<file path="src/rtl/mem_arb_pkg.sv">
// Shared types and constants for the two-port data-RAM arbiter.
// The command struct carries one accepted access from the grant cycle into the RAM cycle.
package mem_arb_pkg;

    localparam int DATA_W  = 32;
    localparam int WORD_AW = 8;

    typedef enum logic {
        IDLE   = 1'b0,
        ACCESS = 1'b1
    } state_t;

    typedef logic owner_t;

    typedef struct packed {
        logic              vld;
        owner_t            owner;
        logic              we;
        logic [31:0]       addr;
        logic [DATA_W-1:0] wdata;
        logic              err;
    } cmd_t;

    // Misaligned or beyond the 2**WORD_AW-word RAM.
    function automatic logic addrBad(input logic [31:0] addr);
        return (addr[1:0] != 2'b00) || (addr[31:WORD_AW+2] != '0);
    endfunction

endpackage

</file>
<file path="src/rtl/mem_arbiter_if.sv">
// Bundle of both requester ports plus the RAM-side bus of the arbiter.
// The arbiter uses the slave view; requesters and the RAM model use the master view.
interface mem_arbiter_if;
    import mem_arb_pkg::*;

    logic              p0_req;
    logic              p0_we;
    logic [31:0]       p0_addr;
    logic [DATA_W-1:0] p0_wdata;
    logic              p0_gnt;
    logic              p0_rvalid;
    logic [DATA_W-1:0] p0_rdata;
    logic              p0_err;

    logic              p1_req;
    logic              p1_we;
    logic [31:0]       p1_addr;
    logic [DATA_W-1:0] p1_wdata;
    logic              p1_gnt;
    logic              p1_rvalid;
    logic [DATA_W-1:0] p1_rdata;
    logic              p1_err;

    logic [31:0]       ram_addr;
    logic [DATA_W-1:0] ram_wdata;
    logic              ram_MemRead;
    logic              ram_MemWrite;
    logic [DATA_W-1:0] ram_rdata;

    modport slave (
        input  p0_req, p0_we, p0_addr, p0_wdata,
        input  p1_req, p1_we, p1_addr, p1_wdata,
        input  ram_rdata,
        output p0_gnt, p0_rvalid, p0_rdata, p0_err,
        output p1_gnt, p1_rvalid, p1_rdata, p1_err,
        output ram_addr, ram_wdata, ram_MemRead, ram_MemWrite
    );

    modport master (
        output p0_req, p0_we, p0_addr, p0_wdata,
        output p1_req, p1_we, p1_addr, p1_wdata,
        output ram_rdata,
        input  p0_gnt, p0_rvalid, p0_rdata, p0_err,
        input  p1_gnt, p1_rvalid, p1_rdata, p1_err,
        input  ram_addr, ram_wdata, ram_MemRead, ram_MemWrite
    );

endinterface

</file>
<file path="src/rtl/rr_arb2.sv">
// Combinational two-way round-robin picker.
// With both ports requesting, the port that did not win last time gets the grant.
module rr_arb2
    import mem_arb_pkg::*;
(
    input  logic [1:0] req_i,
    input  owner_t     lastOwner_i,
    output logic [1:0] gnt_o,
    output owner_t     winner_o
);

    always_comb begin
        winner_o = 1'b0;
        gnt_o    = 2'b00;
        case (req_i)
            2'b01:   winner_o = 1'b0;
            2'b10:   winner_o = 1'b1;
            2'b11:   winner_o = ~lastOwner_i;
            default: winner_o = 1'b0;
        endcase
        if (req_i != 2'b00) begin
            gnt_o = winner_o ? 2'b10 : 2'b01;
        end
    end

endmodule

</file>
<file path="src/rtl/mem_arbiter.sv">
// Two-requester round-robin arbiter and sequencer for the single-port data RAM.
// Accept -> RAM access -> return pipeline, one new access per cycle.
module mem_arbiter
    import mem_arb_pkg::*;
(
    input  logic         clk,
    input  logic         rst_n,
    mem_arbiter_if.slave bus
);

    logic [1:0]        req;
    logic [1:0]        arbGnt;
    logic [1:0]        gnt;
    logic              accept;
    owner_t            winner;
    owner_t            lastOwner_q, lastOwner_d;
    cmd_t              cmd_q, cmd_d;
    state_t            state_q, state_d;
    logic              selWe;
    logic [31:0]       selAddr;
    logic [DATA_W-1:0] selWdata;
    logic              ramRead, ramWrite;
    logic [1:0]        rvalid_q, rvalid_d;
    logic [1:0]        err_q, err_d;
    logic [DATA_W-1:0] rdata0_q, rdata0_d;
    logic [DATA_W-1:0] rdata1_q, rdata1_d;

    assign req = {bus.p1_req, bus.p0_req};

    rr_arb2 uArb (
        .req_i       (req),
        .lastOwner_i (lastOwner_q),
        .gnt_o       (arbGnt),
        .winner_o    (winner)
    );

    // Grants are suppressed during reset so nothing is accepted on the release edge's far side.
    assign gnt         = arbGnt & {2{rst_n}};
    assign accept      = |gnt;
    assign bus.p0_gnt  = gnt[0];
    assign bus.p1_gnt  = gnt[1];

    always_comb begin
        selWe       = winner ? bus.p1_we    : bus.p0_we;
        selAddr     = winner ? bus.p1_addr  : bus.p0_addr;
        selWdata    = winner ? bus.p1_wdata : bus.p0_wdata;
        cmd_d       = cmd_q;
        cmd_d.vld   = 1'b0;
        lastOwner_d = lastOwner_q;
        if (accept) begin
            cmd_d.vld   = 1'b1;
            cmd_d.owner = winner;
            cmd_d.we    = selWe;
            cmd_d.addr  = selAddr;
            cmd_d.wdata = selWdata;
            cmd_d.err   = addrBad(selAddr);
            lastOwner_d = winner;
        end
    end

    always_ff @(posedge clk or negedge rst_n) begin
        if (!rst_n) begin
            state_q <= IDLE;
        end else begin
            state_q <= state_d;
        end
    end

    always_comb begin
        state_d = IDLE;
        case (state_q)
            IDLE:    state_d = accept ? ACCESS : IDLE;
            ACCESS:  state_d = accept ? ACCESS : IDLE;
            default: state_d = IDLE;
        endcase
    end

    // Strobes decode straight from the state register so reset kills them immediately.
    always_comb begin
        ramRead  = 1'b0;
        ramWrite = 1'b0;
        if (state_q == ACCESS && !cmd_q.err) begin
            ramRead  = ~cmd_q.we;
            ramWrite = cmd_q.we;
        end
    end

    assign bus.ram_MemRead  = ramRead;
    assign bus.ram_MemWrite = ramWrite;
    assign bus.ram_addr     = cmd_q.addr;
    assign bus.ram_wdata    = cmd_q.wdata;

    always_comb begin
        rvalid_d = 2'b00;
        err_d    = 2'b00;
        rdata0_d = rdata0_q;
        rdata1_d = rdata1_q;
        if (cmd_q.vld) begin
            rvalid_d[cmd_q.owner] = 1'b1;
            err_d[cmd_q.owner]    = cmd_q.err;
            if (!cmd_q.err && !cmd_q.we) begin
                if (cmd_q.owner) begin
                    rdata1_d = bus.ram_rdata;
                end else begin
                    rdata0_d = bus.ram_rdata;
                end
            end
        end
    end

    always_ff @(posedge clk or negedge rst_n) begin
        if (!rst_n) begin
            cmd_q       <= '0;
            lastOwner_q <= 1'b1;
            rvalid_q    <= 2'b00;
            err_q       <= 2'b00;
            rdata0_q    <= '0;
            rdata1_q    <= '0;
        end else begin
            cmd_q       <= cmd_d;
            lastOwner_q <= lastOwner_d;
            rvalid_q    <= rvalid_d;
            err_q       <= err_d;
            rdata0_q    <= rdata0_d;
            rdata1_q    <= rdata1_d;
        end
    end

    assign bus.p0_rvalid = rvalid_q[0];
    assign bus.p1_rvalid = rvalid_q[1];
    assign bus.p0_err    = err_q[0];
    assign bus.p1_err    = err_q[1];
    assign bus.p0_rdata  = rdata0_q;
    assign bus.p1_rdata  = rdata1_q;

endmodule
</file>
<file path="src/flat_wrapper.sv">
// flat-port wrapper written by rule: the top's interface ports become plain ports
module mem_arbiter_flat import mem_arb_pkg::*;
  (clk, rst_n, bus_p0_req, bus_p0_we, bus_p0_addr, bus_p0_wdata, bus_p1_req, bus_p1_we, bus_p1_addr, bus_p1_wdata, bus_ram_rdata, bus_p0_gnt, bus_p0_rvalid, bus_p0_rdata, bus_p0_err, bus_p1_gnt, bus_p1_rvalid, bus_p1_rdata, bus_p1_err, bus_ram_addr, bus_ram_wdata, bus_ram_MemRead, bus_ram_MemWrite);
  mem_arbiter_if bus_i ();
  input  logic clk;
  input  logic rst_n;
  input wire logic [$bits(bus_i.p0_req)-1:0] bus_p0_req;
  input wire logic [$bits(bus_i.p0_we)-1:0] bus_p0_we;
  input wire logic [$bits(bus_i.p0_addr)-1:0] bus_p0_addr;
  input wire logic [$bits(bus_i.p0_wdata)-1:0] bus_p0_wdata;
  input wire logic [$bits(bus_i.p1_req)-1:0] bus_p1_req;
  input wire logic [$bits(bus_i.p1_we)-1:0] bus_p1_we;
  input wire logic [$bits(bus_i.p1_addr)-1:0] bus_p1_addr;
  input wire logic [$bits(bus_i.p1_wdata)-1:0] bus_p1_wdata;
  input wire logic [$bits(bus_i.ram_rdata)-1:0] bus_ram_rdata;
  output wire logic [$bits(bus_i.p0_gnt)-1:0] bus_p0_gnt;
  output wire logic [$bits(bus_i.p0_rvalid)-1:0] bus_p0_rvalid;
  output wire logic [$bits(bus_i.p0_rdata)-1:0] bus_p0_rdata;
  output wire logic [$bits(bus_i.p0_err)-1:0] bus_p0_err;
  output wire logic [$bits(bus_i.p1_gnt)-1:0] bus_p1_gnt;
  output wire logic [$bits(bus_i.p1_rvalid)-1:0] bus_p1_rvalid;
  output wire logic [$bits(bus_i.p1_rdata)-1:0] bus_p1_rdata;
  output wire logic [$bits(bus_i.p1_err)-1:0] bus_p1_err;
  output wire logic [$bits(bus_i.ram_addr)-1:0] bus_ram_addr;
  output wire logic [$bits(bus_i.ram_wdata)-1:0] bus_ram_wdata;
  output wire logic [$bits(bus_i.ram_MemRead)-1:0] bus_ram_MemRead;
  output wire logic [$bits(bus_i.ram_MemWrite)-1:0] bus_ram_MemWrite;
  assign bus_i.p0_req = bus_p0_req;
  assign bus_i.p0_we = bus_p0_we;
  assign bus_i.p0_addr = bus_p0_addr;
  assign bus_i.p0_wdata = bus_p0_wdata;
  assign bus_i.p1_req = bus_p1_req;
  assign bus_i.p1_we = bus_p1_we;
  assign bus_i.p1_addr = bus_p1_addr;
  assign bus_i.p1_wdata = bus_p1_wdata;
  assign bus_i.ram_rdata = bus_ram_rdata;
  assign bus_p0_gnt = bus_i.p0_gnt;
  assign bus_p0_rvalid = bus_i.p0_rvalid;
  assign bus_p0_rdata = bus_i.p0_rdata;
  assign bus_p0_err = bus_i.p0_err;
  assign bus_p1_gnt = bus_i.p1_gnt;
  assign bus_p1_rvalid = bus_i.p1_rvalid;
  assign bus_p1_rdata = bus_i.p1_rdata;
  assign bus_p1_err = bus_i.p1_err;
  assign bus_ram_addr = bus_i.ram_addr;
  assign bus_ram_wdata = bus_i.ram_wdata;
  assign bus_ram_MemRead = bus_i.ram_MemRead;
  assign bus_ram_MemWrite = bus_i.ram_MemWrite;
  mem_arbiter u_core (.clk(clk), .rst_n(rst_n), .bus(bus_i));
endmodule
</file>
<file path="config.mk">
export PLATFORM = ihp-sg13g2
export DESIGN_NAME = mem_arbiter_flat
export DESIGN_NICKNAME = d
export VERILOG_FILES = /design/src/rtl/mem_arb_pkg.sv /design/src/rtl/mem_arbiter_if.sv /design/src/rtl/rr_arb2.sv /design/src/rtl/mem_arbiter.sv /design/src/flat_wrapper.sv
export SDC_FILE = /design/constraint.sdc
export NUM_CORES = 1
export LEC_CHECK = 0
export BUFFER_PORTS_ARGS = -buffer_cell sg13g2_buf_1
export CORE_MARGIN = 30
export CORE_UTILIZATION = 49
export CTS_CLUSTER_SIZE = 8
export DETAILED_ROUTE_END_ITERATION = 12
export PLACE_DENSITY = 0.83
export REMOVE_ABC_BUFFERS = 1
export SYNTH_ARGS = -nofsm -noshare
export SYNTH_HDL_FRONTEND = slang
export SYNTH_SLANG_ARGS = --single-unit
export TNS_END_PERCENT = 10
</file>
<file path="constraint.sdc">
create_clock -name clk -period 1.6 [get_ports clk]
set_input_delay 0.48 -clock clk [delete_from_list [all_inputs] [get_ports clk]]
set_output_delay 0.48 -clock clk [all_outputs]
set_load 0.005 [all_outputs]
</file>
# Word-level counts from Yosys, hierarchy flattened
# Index checks and enable logic that the tools add are counted.
# word_totals
ff_bits	138
inputBits	166
wordCells	47
# classes
n_lt_le_gt_ge	2
eq_ne	2
muxes	14
bitwise_logic	5
reduce_logical	12
# op_table
op	count
two-way mux 68 bit	1
two-way mux 32 bit	2
nonzero test 22 bit	1
two-way mux 2 bit	4
AND reduction 3 bit	2
two-way mux 1 bit	5
bitwise AND 2 bit	2
equality test 2 bit, second input constant	2
nonzero test 2 bit	2
logical AND 1 bit	3
NOT 1 bit	3
logical NOT 1 bit	2
less-than comparator 1 x 2 -> 1 bit, second input constant	1
case mux 1 bit (2 select lines)	1
OR reduction 2 bit	1
demux 1 bit (select 1 bit)	1
>= comparator 1 bit, second input constant	1
logical OR 1 bit	1

# Depth between registers and ports, before layout
# Gate-level depths: netlist of the first run.
# logic_depth
word_depth	7
ltp_mapped	7

# Modules after synthesis
# Synthesis of the first run repeated with hierarchy kept, for this count alone.
# hier_totals
cells_unflattened	607
area_unflattened_um2	11470.6
# modules_own_cells
mod	n_inst	cells_each	area_each_um2	seq_area_each_um2
mem_arbiter	1	602	11430.7	6711.5
rr_arb2	1	5	39.9	0.0

# Worst setup path after synthesis of the first run
# Ideal clock, no wire load.
# synth_timing
path_kind	in2out
startpoint	in bus_p0_req
endpoint	out bus_p0_gnt
arrival_ns	0.923
slack_ns	0.197
stages	5
n_path_buf	3
cell_sequence	o21ai_1 -> buf_4 -> a21oi_1 -> buf_2 -> buf_4
# synth_via
elab_chain_len	5
# synth_rtl
element	line_no	text
start: declaration	flat_wrapper.sv:7	input wire logic [$bits(bus_i.p0_req)-1:0] bus_p0_req;
equality test 2 bit	rr_arb2.sv:15	case (req_i)
case mux 1 bit (2 select lines)	rr_arb2.sv:15	
two-way mux 2 bit	rr_arb2.sv:22	gnt_o = winner_o ? 2'b10 : 2'b01;
two-way mux 2 bit (*)	rr_arb2.sv:21	if (req_i != 2'b00) begin
bitwise AND 2 bit (*)	mem_arbiter.sv:38	assign gnt = arbGnt & {2{rst_n}};
end: declaration	flat_wrapper.sv:16	output wire logic [$bits(bus_i.p0_gnt)-1:0] bus_p0_gnt;
# Every way passes the cells marked *; elsewhere a longest branch is shown, timed or not.

# Worst setup path in the final report of the first run
# Same ends and word-level chain as after synthesis.

==> results of run 1 <==
[critical path, delay by kind of cell]
kind | cells | cell delay (ps)
AOI/OAI and AO/OA | 1 | 220
and+or+nand+nor | 1 | 120
buffers and inverters | 2 | 210
[registers in the layout, indices dropped and copies added (netlist names)]
signal and flops:
u_core.bus.p0_rdata 32, u_core.lastOwner_q 1, u_core.bus.ram_wdata 32, u_core.cmd_q 4, u_core.err_q 2, u_core.bus.p1_rdata 32, u_core.bus.ram_addr 32, u_core.rvalid_q 2
[power breakdown]
part,total [mW],internal (mW),switching [mW]
logic,0.748,0.368,0.379
registers,5.07,4.96,0.103
clock network,4.21,2.97,1.24
[metrics by stage]
stage | instance area, um2 | TNS, ps
6_report | 14600 | 0
5_1_grt | 14600 | 0
3_3_place_gp | 13000 | 0
4_1_cts | 14600 | 0
2_1_floorplan | 10200 | -73650
3_5_place_dp | 13000 | 0
[cell type report]
| type | count | area [um2] |
|---|---|---|
| Clock buffer | 49 | 1500 |
| Sequential cell | 137 | 6710 |
| Inverter | 4 | 32.7 |
| Fill cell | 1039 | 7660 |
| Multi-Input combinational cell | 276 | 3510 |
| Clock inverter | 9 | 49.0 |
| Timing Repair Buffer | 370 | 2760 |
[placed cells by master, fill, tap and decap left out]
cell / n
buf_2: 8
nor2_1: 4
nand4_1: 3
nor2b_2: 1
inv_4: 2
a21o_1: 2
mux2_1: 110
nor4_1: 8
and3_1: 3
buf_16: 16
buf_1: 358
nand2b_1: 1
mux2_2: 2
and2_1: 1
buf_8: 36
nand3b_1: 1
nor3_2: 1
a21oi_1: 1
nand3_1: 1
or2_1: 2
o21ai_1: 1
buf_4: 1
nor3_1: 3
nand2_2: 2
or4_1: 1
nand2_1: 84
a22oi_1: 44
dfrbpq_1: 137
inv_1: 11
[metal layers]
metal   global-route usage, %  wire length (um)  part of all wire, %  vias to the layer above
Metal1                      -                 -                    -                     2497
Metal5                      0                 0                    0                        -
Metal3                   14.9             14400                   48                       72
Metal4                  0.185               678                  2.3                        0
Metal2                   20.5             15000                   50                     2211
[cell families after synthesis]
kind of cell | count (synthesis)
AOI/OAI and AO/OA | 48
and+or+nand+nor | 116
DFF | 137
buffers and inverters | 96
muxes | 112
[how the worst max path moves through the flow]
stage                          endpoint  depth (start not counted)  slack [ps]
6_report                     bus_p0_gnt                          4          90
4_1_cts                      bus_p0_gnt                          4          80
5_1_grt                      bus_p0_gnt                          3          20
3_3_place_gp                 bus_p0_gnt                          4         110
3_5_place_dp   u_core.bus.ram_wdata[15]                          7          60
2_1_floorplan                bus_p0_gnt                          2       -1410
==> results.tsv, run 1 <==
stage	metric	value	unit
clocking	cts.clk_slew.worst_paths	20	ps
drt	viasPerCell	5.66	
critical_path	cp_cell_sequence	buf_1, nand2b_1, a21oi_1, buf_1	
floorplan	taps	0	
floorplan	ioPinCount	302	
place	dp_slack	61.2	ps
finish	final_core_util	65.5	%
power_and_ir_drop	peakVddDrop	0.00870	V
clocking	cts.sinks	137	
drt	first_pass_iters	4	
power_and_ir_drop	leakage	593	nW
clocking	post-cts-setup-buffers	0	
floorplan	initial_core_util	50.4	%
place	place.gp.congestion	0.631	
yosys	synth_xor_xnor_area_share	0	%
timing	hold_ws	280	ps
critical_path	reg2reg_depth	5	
place	hpwl	25100	um
critical_path	cp.required	1120	ps
clocking	clockBufferDepth	3	
timing	fmax	0.662	GHz
yosys	synth_compound_area_share	4.66	%
yosys	synth_ff_type	dfrbpq_1	
run	cap_viol_max_count	0	
floorplan	design.core.area	22200	um2
clocking	cts-buffers-inserted	49	
outcome	status	finished, violations left	
floorplan	std_cell_rows	39	
drt	ant_nets	0	
power_and_ir_drop	powerDensity	688	nW/um2
clocking	cts_tree	built	
global_route	grt_pass1_wl	42500	um
global_route	grt_pass1_vias	5212	
drt	wl_per_cell	35.6	um
finish	area_growth	30.1	%
drt	vias	4780	
timing	drv_fanout	1	
critical_path	crit_path_start_kind	input port	
critical_path	critPathLaunch	bus_p0_req	
yosys	synth_comb_area_leader	multiplexers	
yosys	synth_most_common_cell	dfrbpq_1	
yosys	yosysWarnings	1	
yosys	synth-seq-area-share	60.0	%
critical_path	crit_top_cell	buf_1	
yosys	synth_area_per_cell	22.0	um2
floorplan	die-area	44600	um2
yosys	yosys.area.top_type	dfrbpq_1	
finish	instances_no_fill	845	
yosys	synth_area_leaders	dfrbpq_1 (60%), mux2_1 (18%), nand2_1 (5.5%), buf_1 (4.4%), a22oi_1 (4.3%)	
floorplan	die_height	211	um
timing	tightestPinTransition	240	ps
yosys	netlist_area	11200	um2
clocking	clock_tree.root_cell	buf_8	
critical_path	crit_fanout	3	
critical_path	r2r_slack	360	ps
min_path	min_to	u_core.bus.ram_wdata[16]	
finish	drive_gt1_share	8.17	%
min_path	hold_path_depth	3	
clocking	htreeDepth	5	
critical_path	worstReg2RegStart	u_core.cmd_q[67]	
place	dp.cells	787	
timing	rsz0062_at_grt	false	
critical_path	arrival	1030	ps
yosys	syn_inst	509	
global_route	overflow	0	
outcome	violations	max-fanout violations	
timing	post-route-period-util	94.5	%
clocking	cts_resized	0	
yosys	synthTopCellsByCount	dfrbpq_1 (137), mux2_1 (110), nand2_1 (84)	
clocking	clk_latency	360	ps
timing	hold_viol	0	
floorplan	die-width	211	um
clocking	cts_hold_buf	0	
critical_path	critPathSlowestCell	a21oi_1	
yosys	ys_ff_latch	137	
global_route	grt_max_degree	17	
timing	min_period	1510	ps
min_path	hold_path.class	in -> reg	
yosys	synth_top_cell_area_share	60.0	%
finish	fin_nets	1004	
yosys	synthSimpleGateAreaFrac	8.47	%
place	portBuffers	301	
critical_path	worstSetupPathType	in -> out	
yosys	synth_cell_type_count	29	
min_path	worstHoldStart	bus_p0_wdata[16]	
critical_path	critPathCaptureType	output port	
timing	skew	4.31	ps
yosys	synthMuxAreaShare	18.2	%
drt	routed_wl	30100	um
timing	setup_slack	88.6	ps
drt	drt_iter0_drc	207	
global_route	antenna_found_initial	0	
drt	drc	0	
timing	setup_viol	0	
timing	slew_viol_final	0	
timing	maxSlewHeadroom	90.4	%
critical_path	worstReg2RegEnd	u_core.bus.p0_rdata[12]	
critical_path	max_stage_delay	220	ps
global_route	grt_use_total	8.74	%
power_and_ir_drop	total_power	10.0	mW
finish	diodes	0	
(Power assumes the default switching activity.)
==> run 2: changes to the inputs <==
PLACE_DENSITY = 0.82   (was 0.83)
SLEW_MARGIN = 10   (was default)
SYNTH_HIERARCHICAL = 1   (was default)
==> run 2 against run 1 <==
Compared with the run above:
- critical path type is now reg -> out
- final area grew 3.8%
- clock power about the same
- clock skew about the same
- the run still ends with max-fanout violations unresolved
- largest power group unchanged
- cell count increased by 13%
- clock-buffer cell count stayed put
- power is 6.0% higher
- sequential power is 6.1% higher
- combinational power rose by 38%
- register-to-register slack lost 20 ps
- worst setup slack got worse by 7.9 ps
- hold slack worse by 1.4 ps
==> results.tsv, run 2 <==
stage	metric	value	unit	change
place	hpwl	26500	um	+5.7%
timing	maxSlewHeadroom	84.6	%	-5.8 points
finish	drive_gt1_share	8.82	%	+0.66 points
drt	routed_wl	32000	um	+6.4%
yosys	synth_top_cell_area_share	58.5	%	-1.5 points
clocking	clk_latency	360	ps	about the same
critical_path	max_stage_delay	170	ps	-50 ps
drt	drc	0		unchanged
clocking	cts_tree	built		
power_and_ir_drop	p_switching	1.98	mW	+15%
global_route	antenna_found_initial	0		unchanged
critical_path	crit_fanout	8		+5
floorplan	initial_core_util	49.7	%	-0.65 points
critical_path	worstReg2RegEnd	u_core/bus.p1_rdata[0]		
finish	diodes	0		unchanged
yosys	synth_area_leaders	dfrbpq_1 (59%), mux2_1 (9.6%), and2_1 (5.4%), a21oi_1 (5.3%), o21ai_1 (5.1%)		
floorplan	design.core.area	23100	um2	+3.9%
timing	rsz0062_at_grt	false		
yosys	ys_ff_latch	137		unchanged
critical_path	cp_cell_sequence	inv_1, a21oi_2, buf_4, and2_1, buf_1		
clocking	htreeDepth	5		unchanged
yosys	synth-seq-area-share	58.5	%	-1.5 points
clocking	post-cts-setup-buffers	0		unchanged
timing	hold_viol	0		unchanged
timing	tightestPinTransition	386	ps	+146 ps
yosys	synth_area_per_cell	18.9	um2	-14%
power_and_ir_drop	p_sw_share	18.7	%	+1.5 points
finish	final.fill_count	1071		+3.1%
drt	wl_per_cell	33.6	um	-5.5%
run	cap_viol_max_count	0		unchanged
power_and_ir_drop	p_int	8.64	mW	+4.0%
finish	final_common_cell	buf_1		
drt	ant_nets	0		unchanged
critical_path	critPathLaunch	u_core/lastOwner_q		
yosys	synthSimpleGateAreaFrac	12.3	%	+3.8 points
clocking	cts-buffers-inserted	49		unchanged
power_and_ir_drop	leakage	617	nW	+4.1%
critical_path	reg2reg_depth	4		-1
drt	vias	5404		+13%
global_route	overflow	0		unchanged
drt	viasPerCell	5.68		+0.35%
critical_path	crit_path_start_kind	flop		
power_and_ir_drop	pwr-share-clk	39.6	%	-2.4 points
yosys	synth_cell_type_count	23		-21%
timing	fmax	0.658	GHz	-0.52%
floorplan	die_height	213	um	+0.90%
clocking	clock_tree.root_cell	buf_8		
timing	slew_viol_final	0		unchanged
critical_path	critPathSlowestCell	dfrbpq_1		
drt	first_pass_iters	6		+2
yosys	synth_comb_area_leader	simple AND/OR/NAND/NOR gates		
critical_path	worstReg2RegStart	u_core/cmd_q[0]		
timing	hold_ws	278	ps	-1.44 ps
critical_path	worstSetupPathType	reg -> out		
clocking	cts.clk_slew.worst_paths	30	ps	about the same
floorplan	die-width	213	um	+0.90%
yosys	synth_ff_type	dfrbpq_1		
global_route	grt_max_degree	17		unchanged
timing	skew	4.76	ps	+0.444 ps
power_and_ir_drop	share_comb_of_total_power	9.7	%	+2.2 points
place	portBuffers	301		unchanged
yosys	synthTopCellsByCount	dfrbpq_1 (137), buf_1 (76), and2_1 (68)		
yosys	synth_most_common_cell	dfrbpq_1		
critical_path	arrival	1040	ps	about the same
critical_path	critPathCaptureType	output port		
global_route	grt_pass1_wl	45800	um	+7.7%
global_route	grt_use_total	9.19	%	+0.45 points
floorplan	taps	0		unchanged
critical_path	cp.required	1120	ps	about the same
critical_path	crit_end	bus_p1_gnt		
yosys	synthMuxAreaShare	10.3	%	-7.9 points
yosys	yosysWarnings	5		+4
power_and_ir_drop	peakVddDrop	0.00521	V	-40%
yosys	netlist_area	11500	um2	+2.5%
yosys	yosys.area.top_type	dfrbpq_1		
critical_path	r2r_slack	340	ps	-20 ps
finish	layout_common_cells	buf_1 (363), dfrbpq_1 (137), and2_1 (68), a21oi_1 (66)		
power_and_ir_drop	powerDensity	703	nW/um2	+2.1%
clocking	clockBufferDepth	3		unchanged
power_and_ir_drop	pwr-share-seq	50.6	%	about the same
floorplan	ioPinCount	302		unchanged
timing	min_period	1520	ps	+7.94 ps
global_route	grt_pass1_vias	5915		+13%
finish	final_core_util	65.5	%	about the same
place	place.gp.congestion	0.635		+0.65%
yosys	synth_xor_xnor_area_share	0	%	unchanged
min_path	hold_path.class	reg -> reg		
timing	post-route-period-util	95.0	%	+0.50 points
drt	drt_iter0_drc	232		+12%
outcome	status	finished, violations left		
timing	setup_viol	0		unchanged
clocking	cts.sinks	137		unchanged
floorplan	die-area	45400	um2	+1.8%
min_path	hold_path_depth	2		-1
yosys	syn_inst	607		+19%
yosys	synth_compound_area_share	10.7	%	+6.0 points
floorplan	std_cell_rows	40		+2.6%
outcome	violations	max-fanout violations		
timing	drv_fanout	1		unchanged
finish	area_growth	31.8	%	
finish	fin_nets	1111		+11%
## run 2: cell types whose count changed in the layout (fill, tap and decap cells not counted), moves of 5 or more
cell     previous run  this run
a21oi_1             1        66
a22oi_1            44         0
and2_1              1        68
buf_1             358       363
buf_4               1        12
mux2_1            110        61
nand2_1            84        65
o21ai_1             1        65
## run 2: metal layers
| layer | GRT usage [%] | wire [um] |
|---|---|---|
| Metal2 | 20.3 | 15100 |
| Metal3 | 16.8 | 16400 |
| Metal4 | 0 | 457 |
| Metal5 | 0 | 0 |
## run 2: worst min path at each step
stage                                         from                       end  slack, ps
after floorplan             u_core/bus.ram_addr[0]    u_core/bus.ram_addr[0]        270
after global placement    u_core/bus.ram_wdata[13]  u_core/bus.ram_wdata[13]        270
after detailed placement   u_core/bus.ram_addr[20]   u_core/bus.ram_addr[20]        270
after CTS                  u_core/bus.ram_addr[20]   u_core/bus.ram_addr[20]        280
after global routing       u_core/bus.ram_addr[10]   u_core/bus.ram_addr[10]        290
final                     u_core/bus.ram_wdata[20]  u_core/bus.ram_wdata[20]        280
## run 2: cell families after synthesis
family                 Yosys count
buffers and inverters          109
AO/OA/AOI/OAI                  134
AND/OR/NAND/NOR                162
multiplexers                    65
flip-flops                     137
## run 2: what timing repair did
action,4_1_cts,5_1_grt
gates resized for setup,1,1
endpoints found under the setup margin,1,1
hold buffers,0,0
## run 2: power by group through the flow
stage                     Combinational, mW  Sequential [mW]  Clock [mW]
final                                  1.03             5.38        4.21
after global routing                   1.15             5.41        4.40
after CTS                              1.04             5.38        4.25
after detailed placement               1.03             5.41           0
after global placement                 1.01             5.40           0
after floorplan                       0.415             5.39           0
## run 2: cell type report
type / count / area (um2) / area share (%)
Clock buffer: 49 / 1500 / 9.95
Inverter: 6 / 32.7 / 0.216
Sequential cell: 137 / 6710 / 44.4
Clock inverter: 9 / 49.0 / 0.324
Timing Repair Buffer: 390 / 2990 / 19.8
Multi-Input combinational cell: 361 / 3830 / 25.3
## run 2: worst max-delay path: cells and delay by family (launching register included)
| kind | cells | cell delay [ps] |
|---|---|---|
| buffers and inverters | 3 | 300 |
| flip-flops | 1 | 170 |
| AO/OA/AOI/OAI | 1 | 120 |
| AND/OR/NAND/NOR | 1 | 90 |
## run 2: per-stage QoR
step / setup slack, ps / cell area [um2] / instances / TNS [ps] / power, mW
global route: 9.51 / 15100 / 952 / 0 / 11.0
detailed placement: 0.568 / 13500 / 894 / 0 / 6.44
CTS: 8.60 / 15100 / 952 / 0 / 10.7
finish: 80.7 / 15100 / 952 / 0 / 10.6
floorplan: -3990 / 10600 / 504 / -265080 / 5.81
global placement: 21.2 / 13500 / 894 / 0 / 6.41
==> run 3: changes to the inputs <==
PLACE_DENSITY = 0.83   (was 0.82)
SETUP_SLACK_MARGIN = 0.05   (was default)
SYNTH_HIERARCHICAL = default   (was 1)
==> run 3 against run 2 <==
Compared with the run above:
- the flow still finishes with violations (max-fanout violations)
- combinational power down 27%
- global-route usage down 0.45 points
- final area down 3.6%
- sequential power down 5.8%
- via count down 11%
- first-iteration DRC count down 8.6%
- cell count down 11%
- sequential cell count unchanged
- maximum frequency up 4.7%
- register-to-register slack about the same
- critical path type unchanged
- highest routed layer is now Metal5
==> results.tsv, run 3 (same netlist as run 1, synthesis figures left out) <==
stage	metric	value	unit	change
power_and_ir_drop	leakage	592	nW	-4.0%
timing	slew_viol_final	0		unchanged
run	cap_viol_max_count	0		unchanged
timing	skew	4.97	ps	+0.213 ps
timing	post-route-period-util	90.7	%	-4.3 points
clocking	clk_latency	360	ps	about the same
critical_path	critPathCaptureType	output port		
place	place.gp.congestion	0.631		-0.65%
drt	vias	4805		-11%
min_path	hold_path.class	in -> reg		
floorplan	std_cell_rows	39		-2.5%
place	dp.cells	787		-12%
timing	setup_viol	0		unchanged
floorplan	die-width	211	um	-0.89%
finish	area_growth	30.2	%	
global_route	grt_pass1_wl	42500	um	-7.1%
global_route	grt_max_degree	17		unchanged
floorplan	taps	0		unchanged
timing	hold_ws	279	ps	+0.539 ps
timing	fmax	0.689	GHz	+4.7%
critical_path	path_buf_inv	1		-2
critical_path	worstSetupPathType	reg -> out		
critical_path	crit_cells	3		-2
critical_path	arrival	970	ps	-70 ps
critical_path	reg2reg_depth	5		+1
finish	instances_no_fill	845		-11%
clocking	clock_tree.root_cell	buf_8		
clocking	cts.clk_slew.worst_paths	30	ps	about the same
min_path	hold_path_depth	3		+1
global_route	overflow	0		unchanged
finish	fin_nets	1004		-9.6%
clocking	htreeDepth	5		unchanged
critical_path	cp_cell_sequence	nand2b_1, and3_1, buf_1		
floorplan	initial_core_util	50.4	%	+0.65 points
finish	final_common_cell	buf_1		
global_route	antenna_found_initial	0		unchanged
clocking	post-cts-setup-buffers	0		unchanged
floorplan	die_height	211	um	-0.89%
finish	final.fill_count	1039		-3.0%
critical_path	crit_path_start_kind	flop		
drt	routed_wl	30100	um	-5.9%
critical_path	cp.required	1120	ps	about the same
finish	layout_common_cells	buf_1 (358), dfrbpq_1 (137), mux2_1 (110), nand2_1 (84), a22oi_1 (44)		
critical_path	critical_path.top_delay_family	simple AND/OR/NAND/NOR gates		
critical_path	max_stage_delay	190	ps	+20 ps
outcome	status	finished, violations left		
timing	drv_fanout	1		unchanged
place	portBuffers	301		unchanged
drt	wl_per_cell	35.6	um	+6.0%
floorplan	die-area	44600	um2	-1.8%
place	dp_slack	61.2	ps	+60.6 ps
critical_path	crit_fanout	3		-5
drt	drt_iter0_drc	212		-8.6%
drt	viasPerCell	5.69		+0.17%
timing	tightestPinTransition	240	ps	-146 ps
clocking	clockBufferDepth	3		unchanged
drt	drc	0		unchanged
timing	rsz0062_at_grt	false		
power_and_ir_drop	powerDensity	688	nW/um2	-2.0%
global_route	grt_use_total	8.74	%	-0.45 points
clocking	cts_tree	built		
global_route	grt_pass1_vias	5212		-12%
floorplan	design.core.area	22200	um2	-3.7%
drt	ant_nets	0		unchanged
clocking	cts.sinks	137		unchanged
timing	maxSlewHeadroom	90.4	%	+5.8 points
critical_path	critPathSlowestCell	dfrbpq_1		
finish	design_area	14600	um2	-3.6%
timing	hold_viol	0		unchanged
finish	drive_gt1_share	8.28	%	-0.54 points
floorplan	ioPinCount	302		unchanged
finish	diodes	0		unchanged
outcome	violations	max-fanout violations		
clocking	cts-buffers-inserted	49		unchanged
place	hpwl	25100	um	-5.4%
timing	setup_slack	149	ps	+68.5 ps
place	placed_area	13000	um2	-4.0%
timing	min_period	1450	ps	-68.5 ps
power_and_ir_drop	total_power	10.0	mW	-5.6%
power_and_ir_drop	peakVddDrop	0.00870	V	+67%
drt	first_pass_iters	5		-1
-- run 3: cell count changes in the layout (fill, tap and decap cells not counted), moves of 4 or more --
| cell | change |
|---|---|
| inv_1 | -4 |
| mux2_1 | +49 |
| buf_4 | -11 |
| and2_1 | -67 |
| o21ai_1 | -64 |
| nand2_1 | +19 |
| buf_1 | -5 |
| a22oi_1 | +44 |
| buf_2 | -4 |
| a21oi_1 | -66 |
-- run 3: routing by layer --
layer,share of wire [%],GRT usage [%],vias to the layer above,wire length [um]
Metal5,0.22,0,-,65
Metal1,-,-,2497,-
Metal3,48,14.9,76,14400
Metal2,50,20.5,2230,15000
Metal4,2.0,0.185,2,599
-- run 3: worst paths after layout --
| path | startpoint | end | slack [ps] |
|---|---|---|---|
| hold / removal | bus_p0_wdata[16] | u_core.bus.ram_wdata[16] | 280 |
| min in group asynchronous | rst_n | u_core.lastOwner_q | 550 |
| hold reg to reg | u_core.cmd_q[0] | u_core.err_q[1] | 310 |
| setup reg to reg | u_core.cmd_q[67] | u_core.bus.p0_rdata[12] | 350 |
| max in group asynchronous | rst_n | u_core.bus.ram_addr[0] | 530 |
| setup / recovery | u_core.lastOwner_q | bus_p1_gnt | 150 |
-- run 3: area by class of cell --
cell class,instances,area [um2],share of cell area [%]
flip-flops and latches,137,6710,46.1
clock buffers,49,1500,10.3
clock inverters,9,49.0,0.336
repair buffers,370,2760,18.9
inverters,4,32.7,0.224
multi-input cells,276,3510,24.1
-- run 3: tightest hold or removal path, stage by stage --
cell and delay, ps:
buf_1 50, nand2_1 30, nand2_1 40
-- run 3: through the flow --
step,setup TNS [ps],util (%)
final,0,65.5
after global routing,0,65.5
after CTS,0,65.5
after detailed placement,0,58.5
after global placement,0,58.5
after floorplan,-73650,-
-- run 3: power breakdown --
part | switching, mW | internal (mW) | total, mW
registers | 0.104 | 4.96 | 5.07
clock network | 1.24 | 2.97 | 4.21
logic | 0.379 | 0.368 | 0.748
total | 1.72 | 8.30 | 10.0
-- run 3: repair_timing --
action	CTS	global route
hold buffers	0	0
hold endpoints to repair	0	0
resized for setup	0	1
endpoints found under the setup margin	0	1
